--- config.mk ---
export PLATFORM = ihp-sg13g2
export DESIGN_NAME = matmul_seq_ctrl
export DESIGN_NICKNAME = d
export VERILOG_FILES = /design/src/rtl/matmul_seq_ctrl.sv
export SDC_FILE = /design/constraint.sdc
export NUM_CORES = 2
export LEC_CHECK = 0
export BUFFER_PORTS_ARGS = -buffer_cell sg13g2_buf_2
export CAP_MARGIN = 20
export CORE_MARGIN = 18
export CORE_UTILIZATION = 67
export CTS_CLUSTER_DIAMETER = 60
export CTS_CLUSTER_SIZE = 6
export DETAILED_ROUTE_END_ITERATION = 12
export HOLD_SLACK_MARGIN = 0.12
export PLACE_DENSITY = 0.82
export SYNTH_ARGS = -nofsm -noshare
export SYNTH_HDL_FRONTEND = slang
export SYNTH_SLANG_ARGS = --single-unit
--- constraint.sdc ---
create_clock -name clk -period 9.28 [get_ports clk]
set_clock_uncertainty 0.05 [all_clocks]
set_input_delay 1.392 -clock clk [delete_from_list [all_inputs] [get_ports clk]]
set_output_delay 1.392 -clock clk [all_outputs]
set_load 0.01 [all_outputs]
--- src/rtl/matmul_seq_ctrl.sv ---
// Sequential NxN matrix-multiply controller: streams A and B in, runs one MAC per
// cycle over all N^3 products, then streams C out row-major.
//
// state   | meaning
// --------+---------------------------------------------------------------
// IDLE    | waiting for start; no handshakes accepted or offered
// LOAD    | accepting 2*N*N elements (A then B, row-major)
// COMPUTE | one multiply-accumulate per cycle, loop order i, j, k
// DRAIN   | presenting C elements until the last one is accepted
module matmul_seq_ctrl #(
    parameter int DATA_W = 32,
    parameter int N      = 3
) (
    input  logic              clk,
    input  logic              rst,
    input  logic              start,
    output logic              busy,
    input  logic              in_valid,
    output logic              in_ready,
    input  logic [DATA_W-1:0] in_data,
    output logic              out_valid,
    input  logic              out_ready,
    output logic [DATA_W-1:0] out_data,
    output logic              out_last,
    output logic              done
);

    localparam int NN = N * N;
    localparam int AW = $clog2(NN);
    localparam int LW = $clog2(2 * NN);
    localparam int IW = $clog2(N);

    typedef enum logic [1:0] {IDLE, LOAD, COMPUTE, DRAIN} state_t;

    state_t            state;
    logic [LW-1:0]     ld_cnt;
    logic [IW-1:0]     i, j, k;
    logic [AW-1:0]     out_cnt;
    logic [DATA_W-1:0] acc;
    logic              done_r;

    logic [DATA_W-1:0] a_mem [NN];
    logic [DATA_W-1:0] b_mem [NN];
    logic [DATA_W-1:0] c_mem [NN];

    logic [AW-1:0]     a_idx, b_idx, c_idx;
    logic [DATA_W-1:0] prod, mac;
    logic              in_fire, k_last;

    // Product and sum are kept at DATA_W bits, so results wrap modulo 2^DATA_W.
    always_comb begin
        a_idx   = AW'(i * N + k);
        b_idx   = AW'(k * N + j);
        c_idx   = AW'(i * N + j);
        prod    = a_mem[a_idx] * b_mem[b_idx];
        mac     = (k == '0) ? prod : acc + prod;
        in_fire = (state == LOAD) && in_valid;
        k_last  = (k == IW'(N - 1));
    end

    always_ff @(posedge clk or posedge rst) begin
        if (rst) begin
            state   <= IDLE;
            ld_cnt  <= '0;
            i       <= '0;
            j       <= '0;
            k       <= '0;
            out_cnt <= '0;
            acc     <= '0;
            done_r  <= 1'b0;
        end else begin
            done_r <= 1'b0;
            case (state)
                IDLE: begin
                    if (start) begin
                        state   <= LOAD;
                        ld_cnt  <= '0;
                        out_cnt <= '0;
                    end
                end
                LOAD: begin
                    if (in_valid) begin
                        ld_cnt <= ld_cnt + 1'b1;
                        if (ld_cnt == LW'(2 * NN - 1)) begin
                            state <= COMPUTE;
                            i     <= '0;
                            j     <= '0;
                            k     <= '0;
                        end
                    end
                end
                COMPUTE: begin
                    acc <= mac;
                    if (!k_last) begin
                        k <= k + 1'b1;
                    end else begin
                        k <= '0;
                        if (j != IW'(N - 1)) begin
                            j <= j + 1'b1;
                        end else begin
                            j <= '0;
                            if (i != IW'(N - 1)) begin
                                i <= i + 1'b1;
                            end else begin
                                i     <= '0;
                                state <= DRAIN;
                            end
                        end
                    end
                end
                DRAIN: begin
                    if (out_ready) begin
                        if (out_cnt == AW'(NN - 1)) begin
                            out_cnt <= '0;
                            state   <= IDLE;
                            done_r  <= 1'b1;
                        end else begin
                            out_cnt <= out_cnt + 1'b1;
                        end
                    end
                end
                default: state <= IDLE;
            endcase
        end
    end

    // Operand and result storage carries no reset; it is always rewritten before use.
    always_ff @(posedge clk) begin
        if (in_fire) begin
            if (ld_cnt < LW'(NN))
                a_mem[AW'(ld_cnt)] <= in_data;
            else
                b_mem[AW'(ld_cnt - LW'(NN))] <= in_data;
        end
        if (state == COMPUTE && k_last)
            c_mem[c_idx] <= mac;
    end

    assign busy      = (state != IDLE);
    assign in_ready  = (state == LOAD);
    assign out_valid = (state == DRAIN);
    assign out_last  = (state == DRAIN) && (out_cnt == AW'(NN - 1));
    assign out_data  = (state == DRAIN) ? c_mem[out_cnt] : '0;
    assign done      = done_r;

endmodule

* Word-level counts from Yosys, hierarchy flattened
Memories as Yosys holds them, arrays and structs flattened.
Cells that the tools add are included.
** Storage, ports and cells
- Register bits after elaboration :: 50
- RAM bits :: 864
- Word-level logic and storage cells :: 96
- Memories kept :: 3
** Memories
- a_mem :: depth 9, width 32, read ports 1, clocked after Yosys merged registers in 0, write ports 1, line 42 : logic [DATA_W-1:0] a_mem [NN];
- b_mem :: depth 9, width 32, read ports 1, clocked after Yosys merged registers in 0, write ports 1, line 43 : logic [DATA_W-1:0] b_mem [NN];
- c_mem :: depth 9, width 32, read ports 1, clocked after Yosys merged registers in 0, write ports 1, line 44 : logic [DATA_W-1:0] c_mem [NN];
** Cells by class
- $mul :: 3
- Muxes and demuxes :: 40
- Equality and inequality tests :: 16
- Add/subtract/negate cells :: 10
- Order comparisons :: 1
- Reduce and logical (&&, ||, !) cells :: 15
** Operators with widths (number)
- 2-to-1 mux 32 bit :: 2
- adder 32 bit :: 1
- multiplier 32 x 32 -> 32 bit :: 1
- 2-to-1 mux 2 bit :: 16
- != test 2 bit, second input constant :: 7
- adder 4 x 2 -> 4 bit :: 3
- 2-to-1 mux 4 bit :: 3
- one-hot mux 2 bit (2 select lines) :: 3
- 2-to-1 mux 1 bit :: 11
- 2-to-1 mux 5 bit :: 2
- one-hot mux 5 bit (2 select lines) :: 1
- AND reduction 3 bit :: 3
- multiplier 2 x 2 -> 4 bit, second input constant :: 2
- one-hot mux 2 bit (4 select lines) :: 1
- one-hot mux 4 bit (2 select lines) :: 1
- AND reduction 8 bit :: 1
- nonzero test 2 bit :: 4
- adder 2 x 1 -> 2 bit, second input constant :: 3
- == test 2 bit, second input constant :: 3
- != test 2 x 1 -> 1 bit, second input constant :: 3
- adder 5 x 1 -> 5 bit, second input constant :: 1
- == test 5 bit, second input constant :: 1
- less-than comparator 5 x 4 -> 1 bit, second input constant :: 1
- AND reduction 5 bit :: 1
- other kinds (7) :: 10

* Logic depth before layout (Yosys ltp)
An unclocked memory read counts as a cell.
- Word-level depth :: 6
- Gate-level depth with buffers :: 58

* Worst setup path after synthesis
No wires, ideal clock.
- Path type :: flip-flop to flip-flop
- Start :: reg k[1]
- End :: mem c_mem[1][30]
- Setup time :: 0.130 ns
- Stages on the path, launching flop included :: 53
- Arrival :: 6.116 ns
- Path buffers :: 16
- Path slack :: 2.984 ns
- Period minus slack after synthesis :: 6.296 ns
- Cells stage by stage :: dfrbpq_1 buf_16 nor2b_1 buf_8 mux2_2 buf_8 a221oi_1 a221oi_1 buf_8 buf_16 buf_8 buf_2 nand4_1 o21ai_1 xor2_1 xnor2_1 buf_1 xnor2_1 (+17 left out) or4_1 buf_8 a221oi_1 buf_8 nor4_1 nor4_1 a22oi_1 buf_8 nor4_1 nor4_2 a21oi_1 a21oi_2 o21ai_1 buf_4 xnor2_1 mux2_2 buf_16 o21ai_1
** Between the ends
- Longest elaborated chain between the ends :: 6
- Elaborated cells on any way between the ends :: 13
** RTL lines
- start: declaration :: line 37 : logic [IW-1:0] i, j, k;
- start signal: assignment :: line 95 : k <= k + 1'b1;
- multiplier 2 x 2 -> 4 bit :: line 53 : b_idx = AW'(k * N + j);
- adder 4 x 2 -> 4 bit :: line 53
- memory (9 x 32 bit)
- multiplier 32 x 32 -> 32 bit :: line 55 : prod = a_mem[a_idx] * b_mem[b_idx];
- adder 32 bit :: line 56 : mac = (k == '0) ? prod : acc + prod;
- 2-to-1 mux 32 bit :: line 56
- end: declaration :: line 44
Several ways; a longest one is shown, not always the timed one.

* Worst setup path in the final report
- Start :: reg k[1]
- End :: mem c_mem[2][30]
Same word-level chain as after synthesis.

==> metrics.md <==
| Metric | Value |
|---|---|
| Vias in the first global route | `61100` |
| RSZ-0062 raised after global routing | `false` |
| Area after DPL | `131000 um2` |
| Setup TNS | `0 ps` |
| Metal2 wire length | `147000 um` |
| Failing checks | `max-fanout violations` |
| Wire length on Metal3 | `126000 um` |
| Max-fanout violation count | `1` |
| Mapped Area | `131000 um2` |
| Setup crit start | `k[1]` |
| Clock Path Buffers | `4` |
| Hold_buf cts | `0` |
| Slowest stage cell, crit path | `nand2_1` |
| Top_reg_cell synth | `dfrbpq_1` |
| Clock insertion delay at the later pin of the skew report | `420 ps` |
| DPL Wire Length | `240000 um` |
| Fin worst setup slack | `629 ps` |
| FMAX | `116 MHz` |
| Family with the most delay on the worst path | `compound AO/OA/AOI/OAI gates` |
| Worst hold path class | `reg2reg` |
| Global-route wire length before repair | `460000 um` |
| TritonCTS Buffers | `206` |
| Max-Cap Viols | `0` |
| Die ar. | `228000 um2` |
| Synth warn | `1` |
| Final number of max-transition violations | `0` |
| Worst path most repeated cell | `o21ai_1` |
| Clk pin slew, worst setup/hold paths | `20 ps` |
| Tapcells | `0` |
| Final wirelength | `310000 um` |
| Router iterations before antenna repair | `5` |
| Worst-margin pin slew | `875 ps` |
| H-tree depth | `5` |
| Post-synthesis sequential area ratio | `0.343` |
| Most frequent cells in the layout | `nand2_1, dfrbpq_1, tiehi` |
| Largest net degree at the start of global routing | `17` |
| ANT nets after route | `0` |
| Startpoint types | `flop` |
| Total congestion overflow | `0` |
| Worst EP required | `9520 ps` |
| 1st-iter DRT viols | `6165` |
| Crit Path Class | `reg2reg` |
| Clock sink count | `914` |
| Initial Util | `0.676` |
| Top cell type's share of synthesized area | `0.343` |
| Most common cell after layout, fill and taps aside | `nand2_1` |
| Utilization after layout | `0.726` |
| Area Growth Syn to Fin | `7.53%` |
| Min Tclk post-route | `8650 ps` |
| CTS tree | `done` |
| Routed wl Metal4 | `36700 um` |
| Fin area | `141000 um2` |
| Synthesized area per cell | `15.2 um2` |
| DP Worst Slack | `504 ps` |
| Area leader, netlist | `dfrbpq_1` |
| Fill cells | `8347` |
| FF-to-FF Start | `k[1]` |
| Hold path start | `c_mem[1][9]` |
| Root buf cell | `buf_16` |
| I/O pin cnt | `74` |
| Run status | `complete, but fails checks` |
| Final Hold Viols | `0` |
| # rows | `116` |
| CP Max Fanout | `8` |
| I/O Buffers | `73` |
| Vias/cell | `6.95` |
| Die height | `478 um` |
| Routability cong. | `0.595` |
| Remaining DRCs | `0` |
| Setup violations, final | `0` |
| CP peak stage delay | `420 ps` |
| Fraction of layout cells with a size suffix above 1 | `0.0408` |
| Max-Slew Margin vs Limit | `0.651` |
| Crit path DAT | `8890 ps` |
| Die width | `478 um` |
| Wire length per cell | `32.9 um` |
| Core Area | `193000 um2` |
| Synthesized instance count | `8624` |
| Initial antenna violation count | `0` |
| Top post-synthesis cells by area | `dfrbpq_1, mux2_1, xnor2_1` |
| Nets | `9460` |
| Synthesis-stage register bit count | `914` |
| Overall routing resource usage | `0.170` |
| Count of cell types in the netlist | `44` |
| Tcrit/Tclk final | `0.932` |
| Routed vias | `65600` |
| ANT cells | `0` |
| Setup crit end kind | `flop` |
| CP bufs+invs | `6` |
[flip-flops by register name, indices dropped and copies added, names as in the netlist]
signal,cells
done,1
state,2
acc,32
j,2
c_mem,288
k,2
ld_cnt,5
b_mem,288
out_cnt,4
a_mem,288
i,2
[cell usage after synthesis (2+ instances only)]
cell and number:
nand3b_1 39, or2_2 4, nor3_2 4, buf_2 169, and2_1 182, nor2_2 12
mux4_1 76, buf_16 36, xnor2_1 722, nand2b_2 2, mux2_2 6, a21oi_2 16
inv_2 5, dfrbpq_1 914, buf_4 84, buf_1 685, a21oi_1 505, xor2_1 263
nand2_1 1034, or3_1 16, mux2_1 740, nand4_1 54, or4_1 16, a22oi_1 179
nand2_2 8, or2_1 75, nor3_1 97, nand3_1 186, a21o_1 211, nor2b_2 7
buf_8 120, nor4_2 13, nor2b_1 116, nor2_1 607, inv_1 168, and3_1 37
nand2b_1 216, o21ai_1 787, nor4_1 53, and4_1 15, a221oi_1 142
[stage by stage]
stage               hold slack, ps  std cells
finish                         229       9437
global route                   245       9437
CTS                            232       9418
detailed placement             225       9196
global placement               221       9196
floorplan                      212       9487
[per-layer routing]
metal   share of wire  vias up  track usage
Metal4           0.12      102       0.0281
Metal1              -    30600            -
Metal2           0.47    30500        0.425
Metal5         0.0030        -     0.000236
Metal3           0.41     4486        0.248
[cell families (layout without fill, tap and decap cells)]
family	Yosys count	count (layout)	synth area share
buf+inv	1267	1217	0.101
mux	822	822	0.126
other cells	1	864	0.0000555
xor+xnor	985	985	0.109
simple gates	2795	2795	0.179
flops	914	914	0.343
compound gates	1840	1840	0.143
[final timing paths]
kind,endpoint,slack (ps),cells after the start
max in group asynchronous,acc[5],7010,5
worst min register to register,c_mem[1][9],230,2
worst max register to register,c_mem[2][30],630,42
min in group asynchronous,ld_cnt[4],1450,3
worst max-delay path,c_mem[2][30],630,42
worst min-delay path,c_mem[1][9],230,2
[area by class of cell]
type,instances,area (um2),share of cell area
multi-input combinational,6442,72800,0.518
sequential,914,44800,0.319
clock buffer,211,9530,0.0678
tie,864,6270,0.0446
timing repair buffer,822,6140,0.0437
inverter,173,951,0.00677
clock inverter,11,79.8,0.000568
[repair_timing]
| action | CTS | global route |
|---|---|---|
| gates resized for setup | 0 | 3 |
| hold endpoints to repair | 0 | 0 |
| setup endpoints to repair | 0 | 37 |
| setup buffers | 0 | 19 |
[worst min-delay path: cells and delay by family (launching register included)]
family	cells	cell delay [ps]
flops	1	170
compound gates	1	40
simple gates	1	40
Power is left out: the tool's default activity adds up to more than one toggle a clock period on the data nets, which glitch-free logic cannot reach.
